## config.mk

```make
export PLATFORM = ihp-sg13g2
export DESIGN_NAME = simon_iter_core_flat
export DESIGN_NICKNAME = d
export VERILOG_FILES = /design/src/rtl/simon_iter_core_pkg.sv /design/src/rtl/simon_iter_core_if.sv /design/src/rtl/simon_iter_core_round.sv /design/src/rtl/simon_iter_core.sv /design/src/flat_wrapper.sv
export SDC_FILE = /design/constraint.sdc
export NUM_CORES = 1
export LEC_CHECK = 0
export CAP_MARGIN = 5
export CORE_AREA = 20 20 400 498
export CTS_CLUSTER_DIAMETER = 200
export DETAILED_ROUTE_END_ITERATION = 12
export DIE_AREA = 0 0 420 518
export DONT_BUFFER_PORTS = 1
export GPL_TIMING_DRIVEN = 1
export PLACE_DENSITY = 0.68
export SLEW_MARGIN = 0
export SYNTH_ARGS = -nofsm -noshare
export SYNTH_HDL_FRONTEND = slang
export SYNTH_SLANG_ARGS = --single-unit
```

## constraint.sdc

```tcl
create_clock -name clk -period 3.5 [get_ports clk]
set_input_delay 0.35 -clock clk [delete_from_list [all_inputs] [get_ports clk]]
set_output_delay 0.35 -clock clk [all_outputs]
set_load 0.02 [all_outputs]
```

## src/rtl/simon_iter_core_pkg.sv

```systemverilog
// Shared constants and word helpers for the iterative SIMON core.
// All helpers work on 64-bit containers and mask down to the live word width nb.
package simon_iter_core_pkg;

    typedef logic [2:0] state_t;

    localparam state_t S_IDLE   = 3'd0;
    localparam state_t S_KEYEXP = 3'd1;
    localparam state_t S_READY  = 3'd2;
    localparam state_t S_RUN    = 3'd3;
    localparam state_t S_DONE   = 3'd4;

    // z[i] lives at bit 61-i, so the literals read left to right as published
    localparam logic [61:0] Z0 = 62'b11111010001001010110000111001101111101000100101011000011100110;
    localparam logic [61:0] Z1 = 62'b10001110111110010011000010110101000111011111001001100001011010;
    localparam logic [61:0] Z2 = 62'b10101111011100000011010010011000101000010001111110010110110011;
    localparam logic [61:0] Z3 = 62'b11011011101011000110010111100000010010001010011100110100001111;
    localparam logic [61:0] Z4 = 62'b11010001111001101011011000100000010111000011001010010011101111;

    function automatic logic [63:0] word_mask(input int nb);
        return (nb >= 64) ? 64'hffff_ffff_ffff_ffff : ((64'd1 << nb) - 64'd1);
    endfunction

    function automatic logic [63:0] rol(input logic [63:0] w, input int n, input int nb);
        return ((w << n) | (w >> (nb - n))) & word_mask(nb);
    endfunction

    function automatic logic [63:0] ror(input logic [63:0] w, input int n, input int nb);
        return ((w >> n) | (w << (nb - n))) & word_mask(nb);
    endfunction

    function automatic logic [63:0] simon_f(input logic [63:0] w, input int nb);
        return (rol(w, 1, nb) & rol(w, 8, nb)) ^ rol(w, 2, nb);
    endfunction

    function automatic logic zbit(input int s, input int i);
        logic [61:0] z;
        case (s)
            0:       z = Z0;
            1:       z = Z1;
            2:       z = Z2;
            3:       z = Z3;
            default: z = Z4;
        endcase
        return z[6'(61 - (i % 62))];
    endfunction

endpackage

```

## src/rtl/simon_iter_core_if.sv

```systemverilog
// Host-side load/read handshake and result bus of the SIMON core.
interface simon_iter_core_if #(
    parameter int N = 16,
    parameter int M = 4
);
    logic                newKEY;
    logic [M-1:0][N-1:0] KEY;
    logic                newDATA;
    logic                decrypt;
    logic [1:0][N-1:0]   inDATA;
    logic [7:0]          infoIN;
    logic                readDATA;
    logic                loadKEY;
    logic                loadDATA;
    logic                doneKEY;
    logic                doneDATA;
    logic [1:0][N-1:0]   outDATA;
    logic [7:0]          infoOUT;
    logic [7:0]          countOUT;

    modport master (
        output newKEY, KEY, newDATA, decrypt, inDATA, infoIN, readDATA,
        input  loadKEY, loadDATA, doneKEY, doneDATA, outDATA, infoOUT, countOUT
    );

    modport slave (
        input  newKEY, KEY, newDATA, decrypt, inDATA, infoIN, readDATA,
        output loadKEY, loadDATA, doneKEY, doneDATA, outDATA, infoOUT, countOUT
    );
endinterface

```

## src/rtl/simon_iter_core_round.sv

```systemverilog
// One combinational SIMON round on (a, b): a' = b ^ f(a) ^ k, b' = a.
// Decryption reuses it by presenting the words swapped.
module simon_iter_core_round
    import simon_iter_core_pkg::*;
#(
    parameter int N = 16
) (
    input  logic [N-1:0] a_i,
    input  logic [N-1:0] b_i,
    input  logic [N-1:0] k_i,
    output logic [N-1:0] a_o,
    output logic [N-1:0] b_o
);
    assign a_o = b_i ^ N'(simon_f(64'(a_i), N)) ^ k_i;
    assign b_o = a_i;
endmodule

```

## src/rtl/simon_iter_core.sv

```systemverilog
// Iterative SIMON engine: expands the round-key schedule once per key, then
// runs one round per clock for a single block in flight.
module simon_iter_core
    import simon_iter_core_pkg::*;
#(
    parameter int N    = 16,
    parameter int M    = 4,
    parameter int T    = 32,
    parameter int ZSEQ = 0
) (
    input logic              clk,
    input logic              nR,
    simon_iter_core_if.slave bus
);
    localparam int IW = $clog2(T);

    state_t              state_q, state_d;
    logic [7:0]          cnt_q, cnt_d;
    logic [N-1:0]        x_q, x_d, y_q, y_d;
    logic [7:0]          info_q, info_d;
    logic                dec_q, dec_d;
    logic                lkey_q, lkey_d, ldat_q, ldat_d;
    logic                dkey_q, dkey_d, ddat_q, ddat_d;
    logic [T-1:0][N-1:0] rk_q;

    logic          key_acc, dat_acc, ke_we;
    logic [IW-1:0] ke_idx, rd_idx;
    logic [N-1:0]  rk_new, a_in, b_in, a_out, b_out;
    logic [63:0]   t_w;
    int            zi;

    assign key_acc = bus.newKEY &&
                     (state_q == S_IDLE || state_q == S_READY || state_q == S_DONE);
    assign dat_acc = bus.newDATA && !bus.newKEY && (state_q == S_READY);
    assign ke_we   = (state_q == S_KEYEXP);
    assign ke_idx  = cnt_q[IW-1:0];

    // Next schedule word rk[idx] from the M words behind it
    always_comb begin
        zi  = (int'(cnt_q) - M) % 62;
        t_w = ror(64'(rk_q[ke_idx - IW'(1)]), 3, N);
        if (M == 4) t_w = t_w ^ 64'(rk_q[ke_idx - IW'(3)]);
        rk_new = N'(~64'(rk_q[ke_idx - IW'(M)]) ^ 64'd3 ^ 64'(zbit(ZSEQ, zi))
                    ^ t_w ^ ror(t_w, 1, N));
    end

    // Seed words load on key accept, the rest are filled one per KEYEXP cycle
    for (genvar g = 0; g < T; g++) begin : g_rk
        if (g < M) begin : g_seed
            always_ff @(posedge clk)
                if (key_acc) rk_q[g] <= bus.KEY[g];
        end else begin : g_exp
            always_ff @(posedge clk)
                if (ke_we && ke_idx == IW'(g)) rk_q[g] <= rk_new;
        end
    end

    assign rd_idx = dec_q ? (IW'(T - 1) - ke_idx) : ke_idx;
    assign a_in   = dec_q ? y_q : x_q;
    assign b_in   = dec_q ? x_q : y_q;

    simon_iter_core_round #(.N(N)) u_round (
        .a_i (a_in),
        .b_i (b_in),
        .k_i (rk_q[rd_idx]),
        .a_o (a_out),
        .b_o (b_out)
    );

    always_comb begin
        state_d = state_q;
        cnt_d   = cnt_q;
        x_d     = x_q;
        y_d     = y_q;
        info_d  = info_q;
        dec_d   = dec_q;
        lkey_d  = 1'b0;
        ldat_d  = 1'b0;
        dkey_d  = dkey_q;
        ddat_d  = ddat_q;
        case (state_q)
            S_IDLE, S_READY, S_DONE: begin
                if (key_acc) begin
                    state_d = S_KEYEXP;
                    cnt_d   = 8'(M);
                    dkey_d  = 1'b0;
                    ddat_d  = 1'b0;
                    lkey_d  = 1'b1;
                end else if (dat_acc) begin
                    state_d = S_RUN;
                    cnt_d   = '0;
                    x_d     = bus.inDATA[1];
                    y_d     = bus.inDATA[0];
                    info_d  = bus.infoIN;
                    dec_d   = bus.decrypt;
                    ldat_d  = 1'b1;
                end else if (state_q == S_DONE && bus.readDATA) begin
                    state_d = S_READY;
                    ddat_d  = 1'b0;
                end
            end
            S_KEYEXP: begin
                cnt_d = cnt_q + 8'd1;
                if (cnt_q == 8'(T - 1)) begin
                    state_d = S_READY;
                    dkey_d  = 1'b1;
                end
            end
            S_RUN: begin
                x_d   = dec_q ? b_out : a_out;
                y_d   = dec_q ? a_out : b_out;
                cnt_d = cnt_q + 8'd1;
                if (cnt_q == 8'(T - 1)) begin
                    state_d = S_DONE;
                    ddat_d  = 1'b1;
                end
            end
            default: state_d = S_IDLE;
        endcase
    end

    always_ff @(posedge clk or negedge nR) begin
        if (!nR) begin
            state_q <= S_IDLE;
            cnt_q   <= '0;
            x_q     <= '0;
            y_q     <= '0;
            info_q  <= '0;
            dec_q   <= 1'b0;
            lkey_q  <= 1'b0;
            ldat_q  <= 1'b0;
            dkey_q  <= 1'b0;
            ddat_q  <= 1'b0;
        end else begin
            state_q <= state_d;
            cnt_q   <= cnt_d;
            x_q     <= x_d;
            y_q     <= y_d;
            info_q  <= info_d;
            dec_q   <= dec_d;
            lkey_q  <= lkey_d;
            ldat_q  <= ldat_d;
            dkey_q  <= dkey_d;
            ddat_q  <= ddat_d;
        end
    end

    assign bus.loadKEY  = lkey_q;
    assign bus.loadDATA = ldat_q;
    assign bus.doneKEY  = dkey_q;
    assign bus.doneDATA = ddat_q;
    assign bus.outDATA  = {x_q, y_q};
    assign bus.infoOUT  = info_q;
    assign bus.countOUT = cnt_q;

endmodule

```

## src/flat_wrapper.sv

```systemverilog
// flat-port wrapper written by rule: the top's interface ports become plain ports
module simon_iter_core_flat import simon_iter_core_pkg::*;
#(
    parameter int N    = 16,
    parameter int M    = 4,
    parameter int T    = 32,
    parameter int ZSEQ = 0
)
  (clk, nR, bus_newKEY, bus_KEY, bus_newDATA, bus_decrypt, bus_inDATA, bus_infoIN, bus_readDATA, bus_loadKEY, bus_loadDATA, bus_doneKEY, bus_doneDATA, bus_outDATA, bus_infoOUT, bus_countOUT);
  simon_iter_core_if #(.N(N), .M(M)) bus_i ();
  input logic clk;
  input logic nR;
  input wire logic [$bits(bus_i.newKEY)-1:0] bus_newKEY;
  input wire logic [$bits(bus_i.KEY)-1:0] bus_KEY;
  input wire logic [$bits(bus_i.newDATA)-1:0] bus_newDATA;
  input wire logic [$bits(bus_i.decrypt)-1:0] bus_decrypt;
  input wire logic [$bits(bus_i.inDATA)-1:0] bus_inDATA;
  input wire logic [$bits(bus_i.infoIN)-1:0] bus_infoIN;
  input wire logic [$bits(bus_i.readDATA)-1:0] bus_readDATA;
  output wire logic [$bits(bus_i.loadKEY)-1:0] bus_loadKEY;
  output wire logic [$bits(bus_i.loadDATA)-1:0] bus_loadDATA;
  output wire logic [$bits(bus_i.doneKEY)-1:0] bus_doneKEY;
  output wire logic [$bits(bus_i.doneDATA)-1:0] bus_doneDATA;
  output wire logic [$bits(bus_i.outDATA)-1:0] bus_outDATA;
  output wire logic [$bits(bus_i.infoOUT)-1:0] bus_infoOUT;
  output wire logic [$bits(bus_i.countOUT)-1:0] bus_countOUT;
  assign bus_i.newKEY = bus_newKEY;
  assign bus_i.KEY = bus_KEY;
  assign bus_i.newDATA = bus_newDATA;
  assign bus_i.decrypt = bus_decrypt;
  assign bus_i.inDATA = bus_inDATA;
  assign bus_i.infoIN = bus_infoIN;
  assign bus_i.readDATA = bus_readDATA;
  assign bus_loadKEY = bus_i.loadKEY;
  assign bus_loadDATA = bus_i.loadDATA;
  assign bus_doneKEY = bus_i.doneKEY;
  assign bus_doneDATA = bus_i.doneDATA;
  assign bus_outDATA = bus_i.outDATA;
  assign bus_infoOUT = bus_i.infoOUT;
  assign bus_countOUT = bus_i.countOUT;
  simon_iter_core #(.N(N), .M(M), .T(T), .ZSEQ(ZSEQ)) u_core (.clk(clk), .nR(nR), .bus(bus_i));
endmodule
```

==> results.py, run 1 <==
metrics = {
    "run_status": {
        "status": "finished, violations left",
        "violations": "fanout limit",
    },
    "yosys": {
        "synth_top_area_cell": "dfrbpq_1",
        "seq_area_frac_synth_pct": 34.49,
        "ys_ff_latch": 568,
        "synth_cells": 4495,
        "netlist_area_um2": 80690,
        "synth_cell_type_count": 36,
        "ys.flop_type": "dfrbpq_1",
        "yosys.area.top_type_share_pct": 34.49,
        "syn_avg_cell_area_um2": 17.95,
        "synth_area_leaders": "dfrbpq_1, mux4_1, mux2_1, buf_1, nand2_1",
        "synth_warnings": 1,
    },
    "detailed_routing": {
        "wl_metal3_mm": 86.65,
        "drt-initial-drc-count": 3420,
        "viasPerCell": 7.587,
        "wl_per_cell_um": 42.71,
        "num_vias": 36650,
        "dr_wl_metal4_mm": 23.41,
        "first_pass_iters": 7,
        "antenna_left": 0,
        "metal2Wirelength_mm": 95.78,
        "postRouteWirelength_mm": 206.3,
        "drc": 0,
    },
    "timing": {
        "rsz0062_at_grt": "false",
        "setup_viol": 0,
        "fmax_mhz": 297.6,
        "drv_fanout": 1,
        "fin_setup_tns_ns": 0,
        "worstMarginPinSlew_ns": 0.8100,
        "fin_skew_ns": 0.01365,
        "finalCritPeriodShare_pct": 96.00,
        "maxSlewViolCount": 0,
        "hold_viol": 0,
        "min_period_ns": 3.360,
        "slew_headroom_pct": 67.70,
    },
    "worst_setup_path": {
        "rr_worst_depth": 15,
        "crit_top_cell": "buf_1",
        "critical_path_required_ns": 3.72,
        "critPathMaxFanout": 8,
        "slowest_delay_ns": 0.29,
        "cp_data_arrival_time_ns": 3.58,
        "cp_slowest_cell": "buf_1",
        "crit_path_start_kind": "flip-flop",
        "r2r_start": "u_core.bus.countOUT[3]",
        "rrSetupSlack_ns": 0.14,
        "end_kind": "flip-flop",
        "path_class": "reg2reg",
        "r2r_end": "u_core.rk_q[136]",
        "crit_chain": "buf_1, buf_1, buf_1, buf_1, mux2_1, a21oi_1, a21oi_1, a221oi_1, a21oi_1, xor2_1, xnor2_1, xnor2_1, buf_2, buf_1, o21ai_1",
    },
    "clock_tree": {
        "clock-root-buffer": "buf_16",
        "cts_inserted_buffers": 88,
        "cts_tree": "done",
        "cts.sinks": 568,
        "htree_num_levels": 4,
        "clockBufferDepth": 3,
        "cts.clk_slew.worst_paths_ns": 0.03,
        "clk_latency_ns": 0.35,
    },
    "job": {
        "cap_viol_max_count": 0,
    },
    "global_route": {
        "grtUsageTotal_pct": 11.90,
        "grt_max_degree": 57,
        "grt_first_pass_wirelength_mm": 290.6,
        "antenna_found_initial": 1,
        "grt-ovfl-total": 0,
        "grt_pass1_vias": 33830,
    },
    "floorplan": {
        "n_tap_cell": 0,
        "pin_count": 162,
        "dieArea_um2": 217600,
        "die_w_um": 420,
        "start_util_pct": 44.98,
        "num_rows": 125,
        "die_h_um": 518,
        "core_um2": 179400,
    },
    "cells_and_area": {
        "syn2layout_area_growth_pct": 4.752,
        "diodes": 0,
        "fillers": 10090,
        "nets": 4934,
        "drive_above_1_share_pct": 4.657,
    },
    "min_path": {
        "hold_class": "in2async",
    },
    "placed_design": {
        "gp_congestion": 0.5626,
        "dp_hpwl_mm": 163.4,
        "io_buffer_count": 0,
    },
}
## cell usage after synthesis (7+ instances only)
library cell and number:
a21o_1 15, a21oi_1 161, a221oi_1 44, a22oi_1 68, and2_1 28, and3_1 7
buf_1 620, buf_16 21, buf_2 118, buf_4 73, buf_8 72, dfrbpq_1 568
inv_1 173, mux2_1 441, mux4_1 436, nand2_1 594, nand2b_1 50, nand3_1 119
nand3b_1 15, nand4_1 34, nor2_1 100, nor2b_1 73, nor3_1 64, nor4_1 16
o21ai_1 430, or2_1 8, or3_1 11, xnor2_1 85, xor2_1 33
## critical path, delay by kind of cell, from the launching register on
| family | cells | cell delay [ns] |
|---|---|---|
| AO/OA/AOI/OAI | 5 | 0.66 |
| flip-flops | 1 | 0.23 |
| multiplexers | 1 | 0.23 |
| XOR/XNOR | 3 | 0.63 |
| buffers and inverters | 6 | 1.47 |
## logic make-up after synthesis
kind of cell / synth area share [%]
flip-flops: 34.49
AO/OA/AOI/OAI: 8.605
other: 0.008995
AND/OR/NAND/NOR: 11.60
buffers and inverters: 12.67
XOR/XNOR: 2.123
multiplexers: 30.51
## cell usage in the layout, fill, tap and decap left out, types with 11 or more instances in the layout
cell | Yosys | layout
xnor2_1 | 85 | 85
a21oi_1 | 161 | 161
nand3b_1 | 15 | 15
mux4_1 | 436 | 436
nor2_1 | 100 | 100
nand4_1 | 34 | 34
dfrbpq_1 | 568 | 568
nand3_1 | 119 | 119
nor3_1 | 64 | 64
a21o_1 | 15 | 15
buf_16 | 21 | 97
buf_1 | 620 | 515
a221oi_1 | 44 | 44
nand2b_1 | 50 | 50
nor2b_1 | 73 | 73
inv_1 | 173 | 173
a22oi_1 | 68 | 68
buf_4 | 73 | 14
o21ai_1 | 430 | 430
buf_2 | 118 | 94
tiehi | 1 | 512
xor2_1 | 33 | 33
or3_1 | 11 | 11
nand2_1 | 594 | 594
and2_1 | 28 | 28
mux2_1 | 441 | 441
nor4_1 | 16 | 16
## final cells by class
type | instances | area [µm²] | share of cell area [%]
Clock buffer | 97 | 4400 | 5.206
Inverter | 173 | 941.7 | 1.114
Multi-Input combinational cell | 2849 | 42630 | 50.44
Sequential cell | 568 | 27830 | 32.92
Tie cell | 512 | 3716 | 4.396
Timing Repair Buffer | 632 | 5006 | 5.923
## flip-flops by register name (all words and copies together) (netlist names)
name / flops
u_core.rk_q: 512
u_core.y_q: 16
u_core.bus.infoOUT: 8
u_core.bus.loadKEY: 1
u_core.bus.doneDATA: 1
u_core.bus.doneKEY: 1
u_core.x_q: 16
u_core.bus.countOUT: 8
u_core.bus.loadDATA: 1
u_core.state_q: 3
u_core.dec_q: 1
## repair_timing
item | CTS | global route
resized for setup | 0 | 1
setup endpoints to repair | 0 | 79
hold buffers | 0 | 0
setup buffers | 0 | 9
## how the worst max path moves through the flow
stage / depth (start not counted) / slack (ns) / from / to
5_1_grt: 14 / 0.003 / u_core.bus.countOUT[2] / u_core.rk_q[309]
3_3_place_gp: 14 / 0.18 / u_core.bus.countOUT[2] / u_core.rk_q[89]
4_1_cts: 14 / 0.09 / u_core.bus.countOUT[2] / u_core.rk_q[199]
3_5_place_dp: 14 / 0.10 / u_core.bus.countOUT[2] / u_core.rk_q[247]
6_report: 15 / 0.14 / u_core.bus.countOUT[3] / u_core.rk_q[136]
2_1_floorplan: 15 / 1.29 / u_core.bus.countOUT[1] / u_core.rk_q[503]
## metal layers
layer	global-route usage [%]	share of wire, %	vias up
Metal5	0	0.23	-
Metal4	1.844	11	64
Metal3	17.74	42	2449
Metal2	29.38	46	17450
Metal1	-	-	16690
## through the flow
| step | worst slack, ns | instances | instance area [µm²] | utilization [%] | hold WS [ns] |
|---|---|---|---|---|---|
| floorplan | 1.289 | 5006 | 84400 | - | 0.2810 |
| global placement | 0.1786 | 4724 | 80030 | 44.61 | 0.3040 |
| detailed placement | 0.1026 | 4725 | 80030 | 44.61 | 0.3141 |
| CTS | 0.09201 | 4822 | 84430 | 47.06 | 0.02617 |
| global route | 0.003138 | 4831 | 84520 | 47.11 | 0.008824 |
| finish | 0.1399 | 4831 | 84520 | 47.11 | 0.1027 |
Power of run 1 is not shown: default switching activity piles up to over one toggle a cycle in this logic, so the estimate is an artifact.
==> run 2, diff against run 1 <==
--- a/config.mk
+++ b/config.mk
@@ -5,9 +5,9 @@
 export SDC_FILE = /design/constraint.sdc
 export NUM_CORES = 1
 export LEC_CHECK = 0
-export CAP_MARGIN = 5
 export CORE_AREA = 20 20 400 498
 export CTS_CLUSTER_DIAMETER = 200
+export CTS_CLUSTER_SIZE = 4
 export DETAILED_ROUTE_END_ITERATION = 12
 export DIE_AREA = 0 0 420 518
 export DONT_BUFFER_PORTS = 1
==> constraint.sdc (replaced) <==
create_clock -name clk -period 3.5 [get_ports clk]
set_input_delay 0.175 -clock clk [delete_from_list [all_inputs] [get_ports clk]]
set_output_delay 0.175 -clock clk [all_outputs]
set_load 0.02 [all_outputs]
==> run 2 against run 1 <==
Compared with the run above: the run still ends with fanout limit unresolved; worst hold slack improved by 0.11 ns; maximum frequency is 0.69% lower; critical path depth is 2 lower; wire length grew 4.1%; sequential cell count stayed put; die area unchanged; global-route usage is 0.48 points higher; first-iteration DRC count up 14%; critical path type unchanged; highest routed layer unchanged.
==> results.py, run 2 (same netlist as run 1, synthesis figures left out) <==
metrics = {
    "global_route": {
        "grt-ovfl-total": 0,
        "grt_pass1_vias": 35560,
        "antenna_found_initial": 0,
        "grtUsageTotal_pct": 12.38,
        "grt_max_degree": 57,
        "grt_first_pass_wirelength_mm": 303.7,
    },
    "run_status": {
        "status": "finished, violations left",
        "violations": "fanout limit",
    },
    "timing": {
        "fmax_mhz": 295.5,
        "fin_setup_tns_ns": 0,
        "setup_viol": 0,
        "worstMarginPinSlew_ns": 0.7546,
        "hold_viol": 0,
        "drv_fanout": 1,
        "slew_headroom_pct": 69.91,
        "min_period_ns": 3.384,
        "finalCritPeriodShare_pct": 96.67,
        "fin_skew_ns": 0.02699,
        "rsz0062_at_grt": "false",
        "maxSlewViolCount": 0,
        "setup_slack_ns": 0.1165,
    },
    "floorplan": {
        "core_um2": 179400,
        "dieArea_um2": 217600,
        "die_w_um": 420,
        "start_util_pct": 44.98,
        "num_rows": 125,
        "die_h_um": 518,
        "pin_count": 162,
        "n_tap_cell": 0,
    },
    "cells_and_area": {
        "fin_area_um2": 91160,
        "drive_above_1_share_pct": 6.420,
        "final_cell_mix": "nand2_1, dfrbpq_1, buf_1",
        "nets": 5145,
        "syn2layout_area_growth_pct": 12.98,
        "largest_register": "u_core.rk_q",
        "top_regs": "u_core.rk_q: 512 flops, u_core.x_q: 16 flops, u_core.y_q: 16 flops",
        "largest_reg_flops": 512,
        "final_common_cell": "nand2_1",
        "diodes": 0,
    },
    "worst_setup_path": {
        "slowest_delay_ns": 0.44,
        "cp_slowest_cell": "xnor2_1",
        "critPathMaxFanout": 8,
        "crit_chain": "buf_1, inv_1, nor2_2, nor2_1, buf_1, nor2_1, a21oi_1, a221oi_1, xnor2_1, xnor2_1, xnor2_1, buf_2, o21ai_1",
        "cp_data_arrival_time_ns": 3.65,
        "r2r_start": "u_core.bus.countOUT[2]",
        "crit_path_start_kind": "flip-flop",
        "crit_top_cell": "xnor2_1",
        "critPathLaunch": "u_core.bus.countOUT[2]",
        "end_kind": "flip-flop",
        "path_class": "reg2reg",
        "critical_path_required_ns": 3.77,
    },
    "detailed_routing": {
        "num_vias": 37940,
        "drt-initial-drc-count": 3892,
        "first_pass_iters": 7,
        "antenna_left": 0,
        "viasPerCell": 7.518,
        "postRouteWirelength_mm": 214.7,
        "wl_per_cell_um": 42.54,
        "drc": 0,
    },
    "clock_tree": {
        "cts_inserted_buffers": 191,
        "htree_num_levels": 5,
        "cts_resized": 0,
        "clock-root-buffer": "buf_16",
        "cts_tree": "done",
        "cts.sinks": 568,
        "clockBufferDepth": 4,
        "clk_latency_ns": 0.42,
        "cts.clk_slew.worst_paths_ns": 0.02,
    },
    "placed_design": {
        "io_buffer_count": 0,
        "dp_hpwl_mm": 163.3,
        "dp_slack_ns": 0.1164,
        "placed_area_um2": 79930,
        "gp_congestion": 0.5791,
    },
    "min_path": {
        "hold_class": "in2reg",
        "holdCritStartpoint": "bus_newKEY",
    },
    "job": {
        "cap_viol_max_count": 0,
    },
}
[run 2: cell types whose count changed in the layout (fill, tap and decap cells not counted)]
cell,before,now
buf_2,94,90
buf_16,97,205
buf_4,14,9
buf_1,515,522
dlygate4sd3_1,0,110
[run 2: worst paths after layout]
kind	end	slack, ns	cells past startpoint
max in group asynchronous	u_core.bus.countOUT[6]	2.30	4
worst min register to register	u_core.rk_q[375]	0.32	2
min in group asynchronous	u_core.y_q[2]	0.51	2
worst min-delay path	u_core.y_q[1]	0.21	4
worst max-delay path	u_core.rk_q[165]	0.12	13
worst max register to register	u_core.rk_q[165]	0.12	13
[run 2: what timing repair did]
action | 4_1_cts | 5_1_grt
setup buffers | 0 | 6
endpoints found under the setup margin | 0 | 44
hold endpoints to repair | 165 | 0
hold buffers | 110 | 0
[run 2: final cells by class]
class,count,area (µm²)
Tie cell,512,3716
Clock buffer,205,9299
Fill cell,9570,88240
Inverter,173,941.7
Multi-Input combinational cell,2849,42630
Timing Repair Buffer,740,6744
Sequential cell,568,27830
[run 2: metrics by stage]
step	hold slack (ns)	utilization [%]	cells
5_1_grt	0.1234	50.81	5047
2_1_floorplan	0.2564	-	5006
3_5_place_dp	0.2816	44.55	4716
6_report	0.2129	50.81	5047
3_3_place_gp	0.2726	44.55	4715
4_1_cts	0.1355	50.74	5031
[run 2: layer usage]
metal / vias to the layer above / global-route usage [%] / routed length (µm)
Metal2: 18080 / 30.76 / 99720
Metal4: 68 / 2.154 / 25810
Metal5: - / 0.02170 / 481
Metal1: 17150 / - / -
Metal3: 2646 / 18.11 / 88670
[run 2: worst max-delay path, delay by kind of cell, from the launching register on]
family | cells | cell delay, ns
DFF | 1 | 0.25
buffers and inverters | 4 | 0.95
xor gates and xnor gates | 3 | 0.90
AOI/OAI and AO/OA | 3 | 0.44
and+or+nand+nor | 3 | 0.72
Power of run 2 is left out for the same reason.
==> run 3, diff against run 2 <==
--- a/config.mk
+++ b/config.mk
@@ -5,14 +5,16 @@
 export SDC_FILE = /design/constraint.sdc
 export NUM_CORES = 1
 export LEC_CHECK = 0
-export CORE_AREA = 20 20 400 498
+export ABC_AREA = 1
+export CAP_MARGIN = 30
+export CORE_AREA = 20 20 387 481
 export CTS_CLUSTER_DIAMETER = 200
 export CTS_CLUSTER_SIZE = 4
 export DETAILED_ROUTE_END_ITERATION = 12
-export DIE_AREA = 0 0 420 518
+export DIE_AREA = 0 0 407 501
 export DONT_BUFFER_PORTS = 1
 export GPL_TIMING_DRIVEN = 1
-export PLACE_DENSITY = 0.68
+export PLACE_DENSITY = 0.69
 export SLEW_MARGIN = 0
 export SYNTH_ARGS = -nofsm -noshare
 export SYNTH_HDL_FRONTEND = slang
==> run 3 against run 2 <==
Compared with the run above: worst hold slack got worse by 0.094 ns; maximum frequency increased by 5.1%; sequential cell count unchanged; worst setup slack improved by 0.16 ns; the flow still finishes with violations (fanout limit); utilization increased by 2.9 points; first-iteration DRC count increased by 25%; wire length increased by 11%; clock-buffer cell count unchanged.
==> results.py, run 3 <==
metrics = {
    "run_status": {
        "status": "finished, violations left",
        "violations": "fanout limit",
    },
    "yosys": {
        "seq_area_frac_synth_pct": 37.05,
        "syn_avg_cell_area_um2": 12.72,
        "yosysMostFrequentCell": "a21oi_1",
        "synth_warnings": 1,
        "synth_area_leaders": "dfrbpq_1, a21oi_1, o21ai_1, nand2_1, buf_1",
        "ys_ff_latch": 568,
        "synth_cell_type_count": 33,
        "yosys-top-cells-count": "a21oi_1, o21ai_1, nand2_1, buf_1, dfrbpq_1",
        "yosys.area.top_type_share_pct": 37.05,
        "netlist_area_um2": 75120,
        "synth_top_area_cell": "dfrbpq_1",
        "ys.flop_type": "dfrbpq_1",
        "synth_cells": 5908,
    },
    "worst_setup_path": {
        "crit_chain": "inv_2, buf_1, buf_1, buf_1, buf_1, nand2b_1, o21ai_1, a21o_1, a21oi_1, o21ai_1, nand3_1, o21ai_1, xnor2_1, buf_1, xor2_1, xnor2_1, inv_1, buf_1, a21oi_1",
        "crit_path_start_kind": "flip-flop",
        "critPathMaxFanout": 8,
        "crit_top_cell": "buf_1",
        "critical_path_required_ns": 3.78,
        "cp_data_arrival_time_ns": 3.50,
        "rrSetupSlack_ns": 0.28,
        "slowest_delay_ns": 0.32,
        "path_class": "reg2reg",
        "end_kind": "flip-flop",
        "cp_slowest_cell": "buf_1",
    },
    "timing": {
        "setup_viol": 0,
        "slew_headroom_pct": 49.17,
        "finalCritPeriodShare_pct": 92.00,
        "drv_fanout": 2,
        "hold_viol": 0,
        "min_period_ns": 3.220,
        "fin_skew_ns": 0.01744,
        "rsz0062_at_grt": "false",
        "fin_setup_tns_ns": 0,
        "worstMarginPinSlew_ns": 1.274,
        "setup_slack_ns": 0.2801,
        "maxSlewViolCount": 0,
        "fmax_mhz": 310.6,
    },
    "clock_tree": {
        "htree_num_levels": 5,
        "clock-root-buffer": "buf_16",
        "clk_latency_ns": 0.42,
        "cts_tree": "done",
        "cts.sinks": 568,
        "cts_inserted_buffers": 191,
        "clockBufferDepth": 4,
        "cts.clk_slew.worst_paths_ns": 0.02,
    },
    "cells_and_area": {
        "drive_above_1_share_pct": 6.242,
        "largest_reg_flops": 512,
        "largest_register": "u_core.rk_q",
        "final_common_cell": "a21oi_1",
        "final_cells": 6851,
        "nets": 6939,
        "top_regs": "u_core.rk_q: 512 flops, u_core.x_q: 16 flops, u_core.y_q: 16 flops",
        "final_cell_mix": "a21oi_1, o21ai_1, buf_1",
        "syn2layout_area_growth_pct": 19.97,
    },
    "placed_design": {
        "io_buffer_count": 0,
        "dp_cells": 6514,
        "gp_congestion": 0.5899,
        "dp_slack_ns": 0.1646,
        "dp_hpwl_mm": 183.9,
    },
    "min_path": {
        "hold_class": "in2reg",
    },
    "detailed_routing": {
        "wl_metal3_mm": 97.88,
        "top_layer": "Metal5",
        "drc": 0,
        "wl_per_cell_um": 34.79,
        "first_pass_iters": 5,
        "num_vias": 47720,
        "dr_wl_metal4_mm": 35.05,
        "drt-initial-drc-count": 4846,
        "metal2Wirelength_mm": 103.7,
        "viasPerCell": 6.965,
        "antenna_left": 0,
        "postRouteWirelength_mm": 238.3,
    },
    "floorplan": {
        "core_um2": 167700,
        "dieArea_um2": 203900,
        "die_w_um": 407,
        "die_h_um": 501,
        "pin_count": 162,
        "start_util_pct": 44.79,
        "n_tap_cell": 0,
        "num_rows": 121,
    },
    "global_route": {
        "grt_pass1_vias": 42630,
        "grt_max_degree": 57,
        "grt-ovfl-total": 0,
        "grtUsageTotal_pct": 14.58,
        "antenna_found_initial": 4,
        "grt_first_pass_wirelength_mm": 338.3,
    },
    "job": {
        "cap_viol_max_count": 0,
    },
}
-- run 3: changes by cell type in the layout (fill, tap and decap cells not counted), moves of 94 or more --
cell,delta
a22oi_1,+249
nand3_1,+344
nand2b_1,+126
nand2_1,+94
buf_1,+209
mux2_1,-348
mux4_1,-436
nor2_1,+414
inv_1,+180
a21oi_1,+775
o21ai_1,+321
-- run 3: final timing paths --
check / startpoint / end / depth (start not counted)
hold reg to reg: u_core.rk_q[70] / u_core.rk_q[70] / 2
max in group asynchronous: nR / u_core.y_q[15] / 4
hold / removal: bus_newKEY / u_core.y_q[15] / 2
min in group asynchronous: nR / u_core.state_q[2] / 3
setup / recovery: u_core.bus.countOUT[0] / u_core.rk_q[164] / 19
setup reg to reg: u_core.bus.countOUT[0] / u_core.rk_q[164] / 19
-- run 3: layout make-up --
class	count	area, µm²
Timing Repair Buffer	1016	9203
Fill cell	9337	77610
Inverter	360	1980
Tie cell	512	3716
Clock buffer	205	9299
Multi-Input combinational cell	4180	38050
Sequential cell	568	27830
Antenna cell	10	54.43
-- run 3: stage by stage --
stage	util [%]	hold slack, ns	area, µm²
after floorplan	-	0.2720	78830
after global placement	47.02	0.2906	78870
after detailed placement	47.03	0.2997	78880
after CTS	53.63	0.002776	89950
after global routing	53.73	0.05826	90120
final	53.73	0.1190	90120
-- run 3: what timing repair did --
item                       4_1_cts  5_1_grt
resized for setup                0        2
hold endpoints to repair       163        0
setup buffers                    0        3
hold buffers                   109        0
setup endpoints to repair        0       75
-- run 3: critical path, delay by kind of cell (launching register included) --
kind | cells | cell delay, ns
buffers and inverters | 8 | 1.74
AOI/OAI and AO/OA | 6 | 0.60
xor gates and xnor gates | 3 | 0.37
DFF | 1 | 0.18
and+or+nand+nor | 2 | 0.18
-- run 3: per-layer routing --
metal | GRT usage [%] | vias to the layer above
Metal2 | 35.15 | 22040
Metal5 | 0.1181 | -
Metal1 | - | 21710
Metal3 | 21.57 | 3810
Metal4 | 3.106 | 159
-- run 3: cells by family after synthesis --
logic type | Yosys count | synth area share, %
flops | 568 | 37.05
simple gates | 1937 | 20.68
mux | 93 | 2.247
compound gates | 2047 | 25.72
other cells | 1 | 0.009663
xor+xnor | 103 | 1.991
buf+inv | 1159 | 12.31
Power of run 3 is left out for the same reason.
